$ cat config.mk
export PLATFORM = ihp-sg13g2
export DESIGN_NAME = priority_encoder_host
export DESIGN_NICKNAME = d
export VERILOG_FILES = /design/src/rtl/priority_encoder_host.sv
export SDC_FILE = /design/constraint.sdc
export NUM_CORES = 1
export LEC_CHECK = 0
export BUFFER_PORTS_ARGS = -buffer_cell sg13g2_buf_4
export CORE_MARGIN = 30
export CORE_UTILIZATION = 47
export DETAILED_ROUTE_END_ITERATION = 10
export PLACE_DENSITY_LB_ADDON = 0.05
export SLEW_MARGIN = 20
export SYNTH_ARGS = -nofsm -noshare
export SYNTH_HDL_FRONTEND = slang
export SYNTH_SLANG_ARGS = --single-unit
$ cat constraint.sdc
create_clock -name clk -period 2.72 [get_ports clk]
set_clock_uncertainty 0.2 [all_clocks]
set_input_delay 0.408 -clock clk [delete_from_list [all_inputs] [get_ports clk]]
set_output_delay 0.408 -clock clk [all_outputs]
set_load 0.03 [all_outputs]
$ cat src/rtl/priority_encoder_host.sv
// priority_encoder_host
// Captures a 16-bit one-hot (or multi-hot) vector and returns its bit index,
// zero-extended to 8 bits, through a four-state enable-gated sequence.
// Also flags zero-hot / multi-hot captures, reports the population count,
// counts completed encodes and runs a 13-bit program-address counter.
module priority_encoder_host #(
    parameter logic        PRIORITY_MSB = 1'b1,
    parameter logic [7:0]  ZERO_CODE    = 8'hFF,
    parameter logic [12:0] ADDR_INIT    = 13'h0000
) (
    input  logic        clk,
    input  logic        pon_rst_i,
    input  logic [15:0] decoded_input,
    input  logic        encode_enable,
    output logic [7:0]  encoded_output,
    output logic        encode_valid,
    output logic        encode_error,
    output logic        multi_hot,
    output logic [4:0]  hot_count,
    output logic [15:0] encode_count,
    output logic [12:0] prog_adr_out
);

    typedef enum logic [1:0] {
        S_IDLE    = 2'd0,
        S_CAPTURE = 2'd1,
        S_ENCODE  = 2'd2,
        S_VALID   = 2'd3
    } state_t;

    state_t      state_r;
    state_t      next_state_s;
    logic [15:0] cap_r;
    logic [12:0] addr_r;
    logic [3:0]  index_s;
    logic [4:0]  pop_s;
    logic        zero_s;
    logic        multi_s;

    // Index of the winning set bit; the last hit in scan order wins, so the
    // scan direction selects highest-wins or lowest-wins priority.
    function automatic logic [3:0] find_index(input logic [15:0] vec,
                                              input logic       msb_first);
        logic [3:0] idx;
        idx = 4'd0;
        if (msb_first) begin
            for (int i = 0; i < 16; i++) begin
                if (vec[i]) begin
                    idx = 4'(i);
                end else begin
                    idx = idx;
                end
            end
        end else begin
            for (int i = 15; i >= 0; i--) begin
                if (vec[i]) begin
                    idx = 4'(i);
                end else begin
                    idx = idx;
                end
            end
        end
        return idx;
    endfunction

    // Number of set bits in a 16-bit vector (0..16).
    function automatic logic [4:0] pop_count(input logic [15:0] vec);
        logic [4:0] cnt;
        cnt = 5'd0;
        for (int i = 0; i < 16; i++) begin
            cnt = cnt + {4'b0000, vec[i]};
        end
        return cnt;
    endfunction

    // Result decode works only on the captured copy, never the live input.
    always_comb begin
        index_s = find_index(cap_r, PRIORITY_MSB);
        pop_s   = pop_count(cap_r);
        zero_s  = (cap_r == 16'h0000);
        multi_s = (pop_s > 5'd1);
    end

    // Next-state logic: the sequence only advances on enabled edges.
    always_comb begin
        next_state_s = state_r;
        if (encode_enable) begin
            case (state_r)
                S_IDLE:    next_state_s = S_CAPTURE;
                S_CAPTURE: next_state_s = S_ENCODE;
                S_ENCODE:  next_state_s = S_VALID;
                S_VALID:   next_state_s = S_IDLE;
                default:   next_state_s = S_IDLE;
            endcase
        end else begin
            next_state_s = state_r;
        end
    end

    // State register.
    always_ff @(posedge clk) begin
        if (pon_rst_i) begin
            state_r <= S_IDLE;
        end else begin
            state_r <= next_state_s;
        end
    end

    // Capture register, result outputs, strobe and completed-encode count.
    always_ff @(posedge clk) begin
        if (pon_rst_i) begin
            cap_r          <= 16'h0000;
            encoded_output <= 8'h00;
            encode_valid   <= 1'b0;
            encode_error   <= 1'b0;
            multi_hot      <= 1'b0;
            hot_count      <= 5'd0;
            encode_count   <= 16'h0000;
        end else if (!encode_enable) begin
            // Hold everything, but a strobe never survives a stalled edge.
            encode_valid <= 1'b0;
        end else begin
            case (state_r)
                S_IDLE: begin
                    encoded_output <= 8'h00;
                    encode_error   <= 1'b0;
                    multi_hot      <= 1'b0;
                    hot_count      <= 5'd0;
                    encode_valid   <= 1'b0;
                end
                S_CAPTURE: begin
                    cap_r        <= decoded_input;
                    encode_valid <= 1'b0;
                end
                S_ENCODE: begin
                    if (zero_s) begin
                        encoded_output <= ZERO_CODE;
                        encode_error   <= 1'b1;
                        multi_hot      <= 1'b0;
                        hot_count      <= 5'd0;
                    end else begin
                        encoded_output <= {4'h0, index_s};
                        encode_error   <= 1'b0;
                        multi_hot      <= multi_s;
                        hot_count      <= pop_s;
                    end
                    encode_valid <= 1'b1;
                end
                S_VALID: begin
                    encode_valid <= 1'b0;
                    encode_count <= encode_count + 16'd1;
                end
                default: begin
                    encode_valid <= 1'b0;
                end
            endcase
        end
    end

    // Program-address counter; the output copy lags it by one edge.
    always_ff @(posedge clk) begin
        if (pon_rst_i) begin
            addr_r       <= ADDR_INIT;
            prog_adr_out <= 13'h0000;
        end else begin
            prog_adr_out <= addr_r;
            if (encode_enable) begin
                addr_r <= addr_r + 13'd1;
            end else begin
                addr_r <= addr_r;
            end
        end
    end

endmodule

Word level (Yosys, flattened, before mapping)

Cells that the tools add are included.

Multiplexer cells: 25
Reductions and logical operators: 8
Bitwise logic cells: 1
Order comparisons: 1
Equal/unequal tests: 3
$add $sub $neg: 17

Operator list:

| kind                                                                            | number |
|---|---|
| 4-bit two-way mux                                                               | 14 |
| 5-bit by 1-bit adder with 5-bit output                                          | 11 |
| 16-bit by 1-bit adder with 16-bit output, second input constant                 | 1 |
| 16-bit logical NOT                                                              | 1 |
| 8-bit case mux with 2 select lines                                              | 1 |
| 13-bit by 1-bit adder with 13-bit output, second input constant                 | 1 |
| 5-bit case mux with 2 select lines                                              | 1 |
| 8-bit two-way mux                                                               | 1 |
| 2-bit case mux with 4 select lines                                              | 1 |
| 1-bit case mux with 2 select lines                                              | 3 |
| 2-bit AND reduction                                                             | 3 |
| 4-bit by 1-bit adder with 5-bit output                                          | 1 |
| 5-bit by 1-bit greater-than comparator with 1-bit output, second input constant | 1 |
| 5-bit two-way mux                                                               | 1 |
| 3-bit by 1-bit adder with 4-bit output                                          | 1 |
| 2-bit equality test, second input constant                                      | 2 |
| 2-bit by 1-bit adder with 3-bit output                                          | 1 |
| 1-bit two-way mux                                                               | 3 |
| 3-bit OR reduction                                                              | 1 |
| 1-bit by 1-bit adder with 2-bit output                                          | 1 |
| 2-bit by 1-bit equality test with 1-bit output, second input constant           | 1 |
| 2-bit logical NOT                                                               | 1 |
| 2-bit nonzero test                                                              | 1 |
| 2-bit OR reduction                                                              | 1 |
| 1-bit NOT                                                                       | 1 |

Logic and storage cells: 65
Input port bits: 19
Flip-flop bits (word level): 76
Output and inout port bits: 45

Logic depth before layout (Yosys ltp)

Gate-level depths: netlist of the first run.

Depth after elaboration: 18
Gate-level depth with buffers: 14
Gate-level depth less buffers: 11

Worst setup path after synthesis of the first run

No wires, ideal clock.

Path kind: input to register
From: input port encode_enable
To: register encode_count[15]
Setup time: 0.122 ns
Path buffers: 1
Data required time: 2.398 ns
Stages on the path: 12
Path slack: 0.381 ns
Data arrival time: 2.017 ns
Cells stage by stage: buf_1 > and4_1 > and3_1 > nand3_1 > nor2_1 > nand3_1 > nor2_1 > nand3_1 > nor2_1 > nand4_1 > xor2_1 > nor2_1

Longest elaborated chain between the ends: 1

RTL lines:

| item                          | line | text |
|---|---|---|
| start, declared               | 14   | `input logic encode_enable,` |
| 2-bit AND reduction (no line) | n/a  |  |
| end signal, assigned          | 151  | `encode_count <= encode_count + 16'd1;` |
| end, declared                 | 20   | `output logic [15:0] encode_count,` |

No other way between the ends.
A chain may end at the register's enable or synchronous reset.

Worst setup path in the final report of the first run

From: register cap_r[9]
To: register multi_hot

Longest elaborated chain between the ends: 10
Elaborated cells between the ends (all ways): 11
Those cells by class: add/sub: 7; order compare: 1; mux: 2; reduce/logical: 1

RTL lines:

| item                                                     | line | text |
|---|---|---|
| start, declared                                          | 33   | `logic [15:0] cap_r;` |
| start signal, assigned                                   | 132  | `cap_r <= decoded_input;` |
| 5-bit by 1-bit adder with 5-bit output (7 in a row)      | 71   | `cnt = cnt + {4'b0000, vec[i]};` |
| 5-bit by 1-bit greater-than comparator with 1-bit output | 81   | `multi_s = (pop_s > 5'd1);` |
| 1-bit two-way mux *                                      | 136  | `if (zero_s) begin` |
| 1-bit case mux with 2 select lines *                     | 123  | `case (state_r)` |
| end signal, assigned                                     | 144  | `multi_hot <= multi_s;` |
| end, declared                                            | 18   | `output logic multi_hot,` |

Every way passes the cells marked *; elsewhere a longest branch is shown, timed or not.

==> results of run 1 <==
## metrics by stage
| stage | setup WS (ns) | power [W] | util |
|---|---|---|---|
| floorplan | 0.381 | 0.00162 | - |
| global placement | 0.294 | 0.00166 | 0.562 |
| detailed placement | 0.161 | 0.00166 | 0.562 |
| CTS | 0.158 | 0.00242 | 0.591 |
| global route | 0.0170 | 0.00249 | 0.595 |
| finish | 0.205 | 0.00240 | 0.595 |
## worst reg2reg max path, stage by stage, from the launching register on
cell,delay [ns]
dfrbpq_1,0.24
xnor2_1,0.25
mux2_2,0.25
and3_1,0.09
or3_1,0.15
nand3b_1,0.12
xnor2_1,0.17
buf_8,0.12
o21ai_1,0.13
buf_1,0.15
nand2b_1,0.11
a221oi_1,0.16
nor4_1,0.07
a221oi_1,0.16
## flip-flops by register name, summed over array words and instances, names as in the netlist
signal / cells
encode_count: 16
cap_r: 16
encode_valid: 1
addr_r: 13
multi_hot: 1
encode_error: 1
encoded_output: 4
prog_adr_out: 13
hot_count: 5
state_r: 2
## layer usage
| metal | global-route usage | part of all wire | vias to the layer above |
|---|---|---|---|
| Metal1 | - | - | 1772 |
| Metal2 | 0.128 | 0.56 | 1375 |
| Metal3 | 0.0828 | 0.43 | 35 |
| Metal4 | 0 | 0.011 | 0 |
| Metal5 | 0 | 0 | - |
## cells by family (layout without fill, tap and decap cells)
family                 after synthesis  count (layout)  share of synthesized area
AND/OR/NAND/NOR                    214             214                      0.256
XOR/XNOR                            47              47                     0.0941
multiplexers                         4               4                     0.0108
AO/OA/AOI/OAI                       58              58                     0.0762
other                                1              72                    0.00100
flip-flops                          72              72                      0.486
buffers and inverters               56             138                     0.0760
## cell usage in the layout (no fill, tap or decap), types with 6 or more instances in the layout
master and count:
nand2_1 60, a22oi_1 9, xor2_1 15, dfrbpq_1 72, nor2b_1 14, o21ai_1 17, tiehi 72, buf_4 64
buf_8 17, xnor2_1 32, buf_1 29, a21oi_1 30, nor3_1 14, nand3_1 15, and3_1 7, nor2_1 58
nand2b_1 12, nor4_1 6, and2_1 6, inv_1 26
## how the worst max path moves through the flow
stage,end,depth (start not counted)
2_1_floorplan,encode_count[15],12
3_3_place_gp,multi_hot,11
3_5_place_dp,multi_hot,11
4_1_cts,multi_hot,11
5_1_grt,multi_hot,13
6_report,multi_hot,13
## layout make-up
type / count / area, um^2
Inverter: 18 / 98.0
Fill cell: 795 / 6060
Sequential cell: 72 / 3530
Multi-Input combinational cell: 323 / 3170
Timing Repair Buffer: 95 / 1170
Clock buffer: 17 / 392
Tie cell: 72 / 523
Clock inverter: 8 / 43.5
## power by group through the flow
stage	sequential [W]	combinational (W)	clock, W
detailed placement	0.00148	0.000178	0
global placement	0.00148	0.000175	0
finish	0.00147	0.000187	0.000749
floorplan	0.00148	0.000138	0
CTS	0.00147	0.000179	0.000774
global route	0.00147	0.000209	0.000809
==> key figures, run 1 <==
Setup path
  – Reg-to-Reg End: multi_hot
  – Crit path launch type: flip-flop
  – Worst-path cell with the longest stage delay: xnor2_1
  – Buffering stage count on the worst path with inverters included: 2
  – Worst R2R Setup Slack: roughly 0.21 ns
  – Cells along the critical path: xnor2_1 > mux2_2 > and3_1 > or3_1 > nand3b_1 > xnor2_1 > buf_8 > o21ai_1 > buf_1 > nand2b_1 > a221oi_1 > nor4_1 > a221oi_1
  – Number of cells traversed by the worst register-to-register path: 13
  – Critical Path Sink Type: flip-flop
  – Data arrival, critical path: 2.49 ns
  – Worst setup path category: flip-flop to flip-flop
  – Required time of the worst setup path: approximately 2.7 ns
  – Max Fanout on Critical Path: 7
  – Critical path launch point: cap_r[9]
  – Critical register-to-register path startpoint: cap_r[9]
  – Largest stage delay on the critical path: 0.25 ns
  – Crit-path leading delay family: simple AND/OR/NAND/NOR gates

Worst hold path
  – Worst Hold Path EP: hot_count[0]
  – Hold path depth: 2
  – Classification of the worst-slack hold path: input pin to flip-flop
  – Launch point of the worst hold path: pon_rst_i

Final layout
  – Final cell count without fillers: 605
  – Fin nets: between 600 and 700
  – Design Area, Final: 8920 um^2
  – Antenna diode instance count: 0
  – Ratio of cells with drive above 1 in the final layout: 0.149
  – Synth-to-layout area growth: 22.9%

Power and ir drop
  – Pwr per Cell Area: 270 nW/um^2
  – Logic gate share of total power: 0.078
  – Worst voltage drop across the vdd grid: 4.11 mV
  – Internal power summed over all cells: around 0.0020 W
  – Fraction of power spent switching nets: 0.174
  – Total leakage power: 429 nW
  – Sequential share of power: 0.611
  – Power dissipated by switching net loads: 0.000419 W
  – Clock share of power: 0.312

Routing
  – Wire length on Metal2: 7.11 mm
  – Total number of vias: 3182
  – Total detailed-routing wirelength: 12.8 mm
  – Via-per-instance ratio: approximately 5.3
  – Detail Route Antenna Nets: 0
  – Sum of Metal3 wire segment lengths after detailed routing: ~5.5 mm
  – Remaining routing DRC violations: 0
  – First drt pass iteration count: 4
  – Metal4 WL: 147 um
  – Iter 0 DRT Violations: 124
  – Per-cell routed wire length: 21.1 um

Timing
  – Transition time at the pin with the least slew margin: 0.347 ns
  – Count of final hold-check violations: 0
  – Total negative slack for setup checks: 0 ns
  – Post-route minimum period: 2.51 ns
  – Period utilization: 0.924
  – Peak clock frequency supported by timing: around 0.4 GHz
  – Max-fanout violation count: 1
  – RSZ-0062 raised after global routing: false
  – Setup violation total in the final timing report: 0
  – Max-Slew Margin vs Limit: 0.862
  – Number of max-slew violations in the final report: 0
  – Worst hold slack: 0.0317 ns

Synthesis
  – Post-synthesis sequential area ratio: 0.486
  – Synth top cells by count: dfrbpq_1, nand2_1, nor2_1, xnor2_1, a21oi_1
  – Synthesis warning total: 1
  – Post-synthesis register bit count: about 70
  – Cell type with the highest aggregate area in the netlist: dfrbpq_1
  – Number of standard cells after synthesis: 452
  – Post-synthesis average cell area: ~16 um^2
  – Top-count cell post-synth: dfrbpq_1
  – Post-synthesis instance area: approximately 7300 um^2
  – Yosys cell types: 34
  – Top flip-flop cell by instance count after synthesis: dfrbpq_1
  – Synth top area share: 0.486
  – Synth top area cells: dfrbpq_1, xnor2_1, nand2_1

Floorplan
  – Number of placement rows: 32
  – Y dimension of the die: 184 um
  – Core area: 15000 um^2
  – Initial cell density of the core: 0.484
  – Horiz. Die Dim: 184 um
  – Count of pins on the block boundary: 64
  – Die ar.: approximately 34000 um^2
  – Number of well taps: 0

CTS
  – Number of instances resized during post-cts repair: 0
  – Clk Tree Root Cell: buf_4
  – Worst-skew pair later-pin latency: around 0.33 ns
  – Hold_buf cts: 0
  – Num Clock Sinks: ~70
  – Number of clock buffers inserted by TritonCTS: 17
  – Number of buffers on the longest clock path: 2
  – Clock tree from TritonCTS: built
  – Setup fix buffers added after clock tree synthesis: 0
  – Clock transition time at the flip-flop clock pins of the worst setup and hold paths: 0.04 ns
  – Maximum level of the CTS H-tree: 4

Job
  – Number of max-capacitance violations reported: 0

Global routing
  – Largest net degree at the start of global routing: 17
  – Vias in the first global route: 3184
  – Wire length of the first global-routing pass: 20.1 mm
  – Total Routing Usage GR: 0.0516
  – Overflow left after global routing: 0
  – Antenna violations before repair: 0

Place
  – # port buffers: 63
  – Detail Placement HPWL: between 10 and 15 mm
  – Final GP Congestion: between 0.5 and 0.6
  – Cell Area, Placed: 8420 um^2
  – Number of placed instances with taps included: 574

Status
  – Violations in the final reports: max-fanout violations
  – Result of the run: complete, but fails checks
(Power assumes the default switching activity.)
==> run 2, diff against run 1 <==
- CORE_ASPECT_RATIO: not set -> 0.75
- CORE_MARGIN: 30 -> not set
==> run 2 against run 1 <==
Net effect:
- the run still ends with max-fanout violations unresolved
- register-to-register slack hardly changed
- critical path depth is 1 lower
- sequential share of layout area is 1.5 points lower
- worst setup slack worse by 0.010 ns
- critical endpoint unchanged
- cell area is 4.1% higher
- combinational power hardly changed
- highest routed layer unchanged
==> key figures, run 2 (same netlist as run 1, synthesis figures left out) <==
Status
  – Result of the run: complete, but fails checks
  – Violations in the final reports: max-fanout violations

Floorplan
  – Horiz. Die Dim: 178 um (-3.1%)
  – Number of well taps: 0 (unchanged)
  – Y dimension of the die: 143 um (-23%)
  – Count of pins on the block boundary: 64 (unchanged)
  – Die ar.: 25400 um^2 (-25%)
  – Number of placement rows: 28 (-13%)
  – Core area: 15100 um^2 (+1.1%)
  – Initial cell density of the core: 0.479 (-0.00511)

Timing
  – Post-route minimum period: 2.52 ns (+0.0101 ns)
  – Transition time at the pin with the least slew margin: 0.436 ns (+0.0893 ns)
  – Number of max-slew violations in the final report: 0 (unchanged)
  – Setup violation total in the final timing report: 0 (unchanged)
  – Max-Slew Margin vs Limit: 0.826 (-0.0356)
  – Peak clock frequency supported by timing: 0.396 GHz (-0.40%)
  – Worst hold slack: 0.0862 ns (+0.0545 ns)
  – Max-fanout violation count: 1 (unchanged)
  – Period utilization: 0.928 (+0.00371)
  – Count of final hold-check violations: 0 (unchanged)

Setup path
  – Crit path launch type: flip-flop
  – Buffering stage count on the worst path with inverters included: 1 (-1)
  – Crit-path leading delay family: simple AND/OR/NAND/NOR gates
  – Largest stage delay on the critical path: 0.26 ns (about the same)
  – Cells along the critical path: xnor2_1 > mux2_2 > and3_1 > or3_1 > nand3b_1 > xnor2_1 > o21ai_1 > buf_2 > nand2b_1 > a221oi_1 > nor4_1 > a221oi_1
  – Worst setup path category: flip-flop to flip-flop
  – Worst-path cell with the longest stage delay: xnor2_1
  – Data arrival, critical path: 2.47 ns (-0.02 ns)
  – Max Fanout on Critical Path: 8 (+1)
  – Critical Path Sink Type: flip-flop
  – Required time of the worst setup path: 2.67 ns (-0.03 ns)

Routing
  – First drt pass iteration count: 4 (unchanged)
  – Total number of vias: 3157 (-0.79%)
  – Remaining routing DRC violations: 0 (unchanged)
  – Detail Route Antenna Nets: 0 (unchanged)
  – Via-per-instance ratio: 5.21 (-0.95%)
  – Per-cell routed wire length: 20.1 um (-4.8%)
  – Total detailed-routing wirelength: 12.2 mm (-4.6%)
  – Iter 0 DRT Violations: 176 (+42%)

Power and ir drop
  – Total leakage power: 428 nW (-0.35%)
  – Worst voltage drop across the vdd grid: 5.37 mV (+31%)
  – Total power of the final layout: 0.00291 W (+21%)
  – Pwr per Cell Area: 313 nW/um^2 (+16%)

Final layout
  – Fin nets: 619 (+0.16%)
  – Design Area, Final: 9280 um^2 (+4.1%)
  – Final-layout fill cell count: 786 (-1.1%)
  – Most used cells in the layout excluding fill and tap cells: dfrbpq_1, tiehi, buf_4
  – Largest registers: cap_r: 16 flops, encode_count: 16 flops
  – Antenna diode instance count: 0 (unchanged)
  – Post-layout utilization of the core: 0.613 (+0.0177)
  – Final cell count without fillers: 606 (+0.17%)
  – Synth-to-layout area growth: 27.9%
  – Ratio of cells with drive above 1 in the final layout: 0.147 (-0.00190)

Place
  – # port buffers: 63 (unchanged)
  – Detail Placement HPWL: 9.53 mm (-6.4%)
  – Number of placed instances with taps included: 577 (+0.52%)
  – Cell Area, Placed: 8440 um^2 (+0.26%)
  – Final GP Congestion: 0.479 (-9.9%)

CTS
  – Worst-skew pair later-pin latency: 0.29 ns (-0.04 ns)
  – Clock transition time at the flip-flop clock pins of the worst setup and hold paths: 0.03 ns (about the same)
  – Maximum level of the CTS H-tree: 4 (unchanged)
  – Number of instances resized during post-cts repair: 0 (unchanged)
  – Number of clock buffers inserted by TritonCTS: 17 (unchanged)
  – Number of buffers on the longest clock path: 2 (unchanged)
  – Num Clock Sinks: 72 (unchanged)
  – Clk Tree Root Cell: buf_8
  – Clock tree from TritonCTS: built

Global routing
  – Vias in the first global route: 3286 (+3.2%)
  – Total Routing Usage GR: 0.0698 (+0.0182)
  – Wire length of the first global-routing pass: 20.3 mm (+0.54%)
  – Metal2 track demand over resource: 0.162 (+0.0339)
  – Largest net degree at the start of global routing: 17 (unchanged)
  – Overflow left after global routing: 0 (unchanged)
  – Antenna violations before repair: 0 (unchanged)
  – Busiest layer in global routing: Metal2
  – GR Layer Usage Metal4: 0 (unchanged)
  – GR Layer Usage Metal3: 0.121 (+0.0383)

Worst hold path
  – Classification of the worst-slack hold path: flip-flop to flip-flop

Job
  – Number of max-capacitance violations reported: 0 (unchanged)
run 2: cell count changes in the layout (fill, tap and decap cells not counted), sizes merged:
cell / before / now
buf: 112 / 113
run 2: where the power goes:
part           internal (W)  switching (W)  total [W]
registers           0.00146      0.0000127    0.00147
logic             0.0000793       0.000110   0.000190
clock network      0.000886       0.000359    0.00125
total               0.00242       0.000482    0.00291
run 2: repair_timing:
action / CTS / global route
setup buffers: 0 / 4
hold buffers: 0 / 0
endpoints found under the hold margin: 0 / 0
setup endpoints to repair: 0 / 2
run 2: layer usage:
metal	share of wire	vias up	wire length (um)
Metal3	0.49	32	5980
Metal5	0	-	0
Metal4	0.0092	0	112
Metal1	-	1761	-
Metal2	0.50	1364	6110
run 2: final cells by class:
cell class	instances	area, um^2	share of cell area
timing repair buffer	96	1170	0.126
inverter	18	98.0	0.0106
clock buffer	17	749	0.0807
sequential	72	3530	0.380
multi-input combinational	323	3170	0.341
tie	72	523	0.0563
clock inverter	8	43.5	0.00469
run 2: worst paths after layout:
path	end	cells past startpoint	startpoint	slack, ns
hold / removal	hot_count[4]	2	hot_count[4]	0.09
setup / recovery	multi_hot	12	cap_r[7]	0.20
hold reg to reg	hot_count[4]	2	hot_count[4]	0.09
setup reg to reg	multi_hot	12	cap_r[7]	0.20
run 2: worst reg2reg max path, stage by stage, from the launching register on:
cell	delay, ns
dfrbpq_1	0.24
xnor2_1	0.26
mux2_2	0.25
and3_1	0.09
or3_1	0.15
nand3b_1	0.12
xnor2_1	0.26
o21ai_1	0.20
buf_2	0.13
nand2b_1	0.12
a221oi_1	0.15
nor4_1	0.07
a221oi_1	0.14
run 2: stage by stage:
step	TNS (ns)	setup slack (ns)
2_1_floorplan	0	0.381
3_3_place_gp	0	0.268
3_5_place_dp	0	0.168
4_1_cts	0	0.155
5_1_grt	-0.00253	-0.00253
6_report	0	0.195
==> run 3, diff against run 2 <==
- REMOVE_ABC_BUFFERS: not set -> 1
==> run 3 against run 2 <==
Net effect:
- the run still ends with max-fanout violations unresolved
- die area unchanged
- first-iteration DRC count down 30%
- register-to-register slack better by 0.02 ns
- critical endpoint unchanged
==> key figures, run 3 (same netlist as run 1, synthesis figures left out) <==
Routing
  – Detail Route Antenna Nets: 0 (unchanged)
  – Metal4 WL: 130 um (+16%)
  – Total number of vias: 3211 (+1.7%)
  – Wire length on Metal2: 6.11 mm (about the same)
  – Highest metal layer with signal wires: Metal4
  – Iter 0 DRT Violations: 123 (-30%)
  – Total detailed-routing wirelength: 12.5 mm (+2.3%)
  – Sum of Metal3 wire segment lengths after detailed routing: 6.24 mm (+4.4%)
  – First drt pass iteration count: 4 (unchanged)
  – Via-per-instance ratio: 5.33 (+2.2%)
  – Remaining routing DRC violations: 0 (unchanged)
  – Per-cell routed wire length: 20.7 um (+2.8%)

Setup path
  – Crit path launch type: flip-flop
  – Worst setup path category: flip-flop to flip-flop
  – Critical Path Sink Type: flip-flop
  – Data arrival, critical path: 2.47 ns (about the same)
  – Required time of the worst setup path: 2.68 ns (about the same)
  – Max Fanout on Critical Path: 8 (unchanged)

Place
  – # port buffers: 63 (unchanged)
  – Cell Area, Placed: 8430 um^2 (about the same)
  – Detail Placement HPWL: 9.64 mm (+1.2%)
  – Final GP Congestion: 0.476 (-0.58%)

Floorplan
  – Core area: 15100 um^2 (unchanged)
  – Initial cell density of the core: 0.479 (unchanged)
  – Number of placement rows: 28 (unchanged)
  – Y dimension of the die: 143 um (unchanged)
  – Count of pins on the block boundary: 64 (unchanged)
  – Die ar.: 25400 um^2 (unchanged)
  – Horiz. Die Dim: 178 um (unchanged)
  – Number of well taps: 0 (unchanged)

CTS
  – Worst-skew pair later-pin latency: 0.29 ns (about the same)
  – Clock tree from TritonCTS: built
  – Hold_buf cts: 0 (unchanged)
  – Number of clock buffers inserted by TritonCTS: 17 (unchanged)
  – Num Clock Sinks: 72 (unchanged)
  – Maximum level of the CTS H-tree: 4 (unchanged)
  – Clk Tree Root Cell: buf_8
  – Clock transition time at the flip-flop clock pins of the worst setup and hold paths: 0.03 ns (about the same)
  – Number of buffers on the longest clock path: 2 (unchanged)

Final layout
  – Post-layout utilization of the core: 0.612 (-0.00144)
  – Largest registers: cap_r: 16 flops, encode_count: 16 flops
  – Ratio of cells with drive above 1 in the final layout: 0.148 (+0.000731)
  – Synth-to-layout area growth: 27.6%
  – Most used cells in the layout excluding fill and tap cells: dfrbpq_1, tiehi, buf_4
  – Design Area, Final: 9260 um^2 (-0.23%)
  – Antenna diode instance count: 0 (unchanged)
  – Fin nets: 616 (-0.48%)

Timing
  – Max-fanout violation count: 1 (unchanged)
  – Total negative slack for setup checks: 0 ns (unchanged)
  – Period utilization: 0.923 (-0.00566)
  – Transition time at the pin with the least slew margin: 0.333 ns (-0.104 ns)
  – Count of final hold-check violations: 0 (unchanged)
  – Post-route minimum period: 2.51 ns (-0.0154 ns)
  – Setup violation total in the final timing report: 0 (unchanged)
  – Number of max-slew violations in the final report: 0 (unchanged)
  – RSZ-0062 raised after global routing: false
  – Peak clock frequency supported by timing: 0.399 GHz (+0.61%)
  – Max-Slew Margin vs Limit: 0.867 (+0.0413)
  – Worst hold slack: 0.0780 ns (-0.00815 ns)

Global routing
  – Total Routing Usage GR: 0.0708 (+0.00106)
  – Overflow left after global routing: 0 (unchanged)
  – Largest net degree at the start of global routing: 17 (unchanged)
  – Antenna violations before repair: 0 (unchanged)
  – Wire length of the first global-routing pass: 20.7 mm (+2.2%)
  – Vias in the first global route: 3400 (+3.5%)

Power and ir drop
  – Total leakage power: 420 nW (-1.9%)
  – Worst voltage drop across the vdd grid: 3.91 mV (-27%)
  – Pwr per Cell Area: 314 nW/um^2 (+0.39%)

Job
  – Number of max-capacitance violations reported: 0 (unchanged)

Status
  – Violations in the final reports: max-fanout violations
  – Result of the run: complete, but fails checks

Worst hold path
  – Classification of the worst-slack hold path: input pin to flip-flop
[run 3: changes by cell type in the layout (fill, tap and decap cells not counted), sizes merged]
cell / delta
buf: -3
[run 3: final cells by class]
| class | instances | area, um^2 |
|---|---|---|
| clock buffer | 17 | 749 |
| sequential | 72 | 3530 |
| timing repair buffer | 93 | 1150 |
| inverter | 18 | 98.0 |
| multi-input combinational | 323 | 3170 |
| fill | 823 | 5880 |
| tie | 72 | 523 |
| clock inverter | 8 | 43.5 |
[run 3: per-layer routing]
metal | vias up | GRT usage
Metal1 | 1760 | -
Metal2 | 1411 | 0.162
Metal3 | 40 | 0.125
Metal4 | 0 | 0
Metal5 | - | 0
[run 3: path summary, 6_finish.rpt]
check / startpoint / endpoint / slack (ns) / cells after the start
worst min-delay path: decoded_input[2] / cap_r[2] / 0.08 / 3
worst max-delay path: cap_r[7] / multi_hot / 0.21 / 11
worst min register to register: addr_r[12] / prog_adr_out[12] / 0.08 / 1
worst max register to register: cap_r[7] / multi_hot / 0.21 / 11
[run 3: stage by stage]
step | worst slack (ns) | total power, W | std cells
after floorplan | 0.441 | 0.00159 | 485
after global placement | 0.281 | 0.00166 | 576
after detailed placement | 0.184 | 0.00166 | 576
after CTS | 0.192 | 0.00293 | 601
after global routing | 0.00832 | 0.00301 | 603
final | 0.211 | 0.00291 | 603
[run 3: timing repair]
action                                  CTS  global route
hold endpoints to repair                  0             0
endpoints found under the setup margin    0             2
setup buffers                             0             2
gates resized for setup                   0             0
[run 3: power breakdown]
part / internal [W] / switching (W) / total, W
registers: 0.00146 / 0.0000125 / 0.00147
logic: 0.0000791 / 0.000110 / 0.000189
clock network: 0.000887 / 0.000363 / 0.00125
total: 0.00242 / 0.000486 / 0.00291
[run 3: worst max-delay path, cell delays in order, from the launching register on]
cell and delay [ns]:
dfrbpq_1 0.25, xnor2_1 0.24, mux2_2 0.24, and3_1 0.09, or3_1 0.16, nand3b_1 0.12
xnor2_1 0.27, nor3_1 0.13, nor4_2 0.26, a22oi_1 0.14, nand3b_1 0.15, a221oi_1 0.14
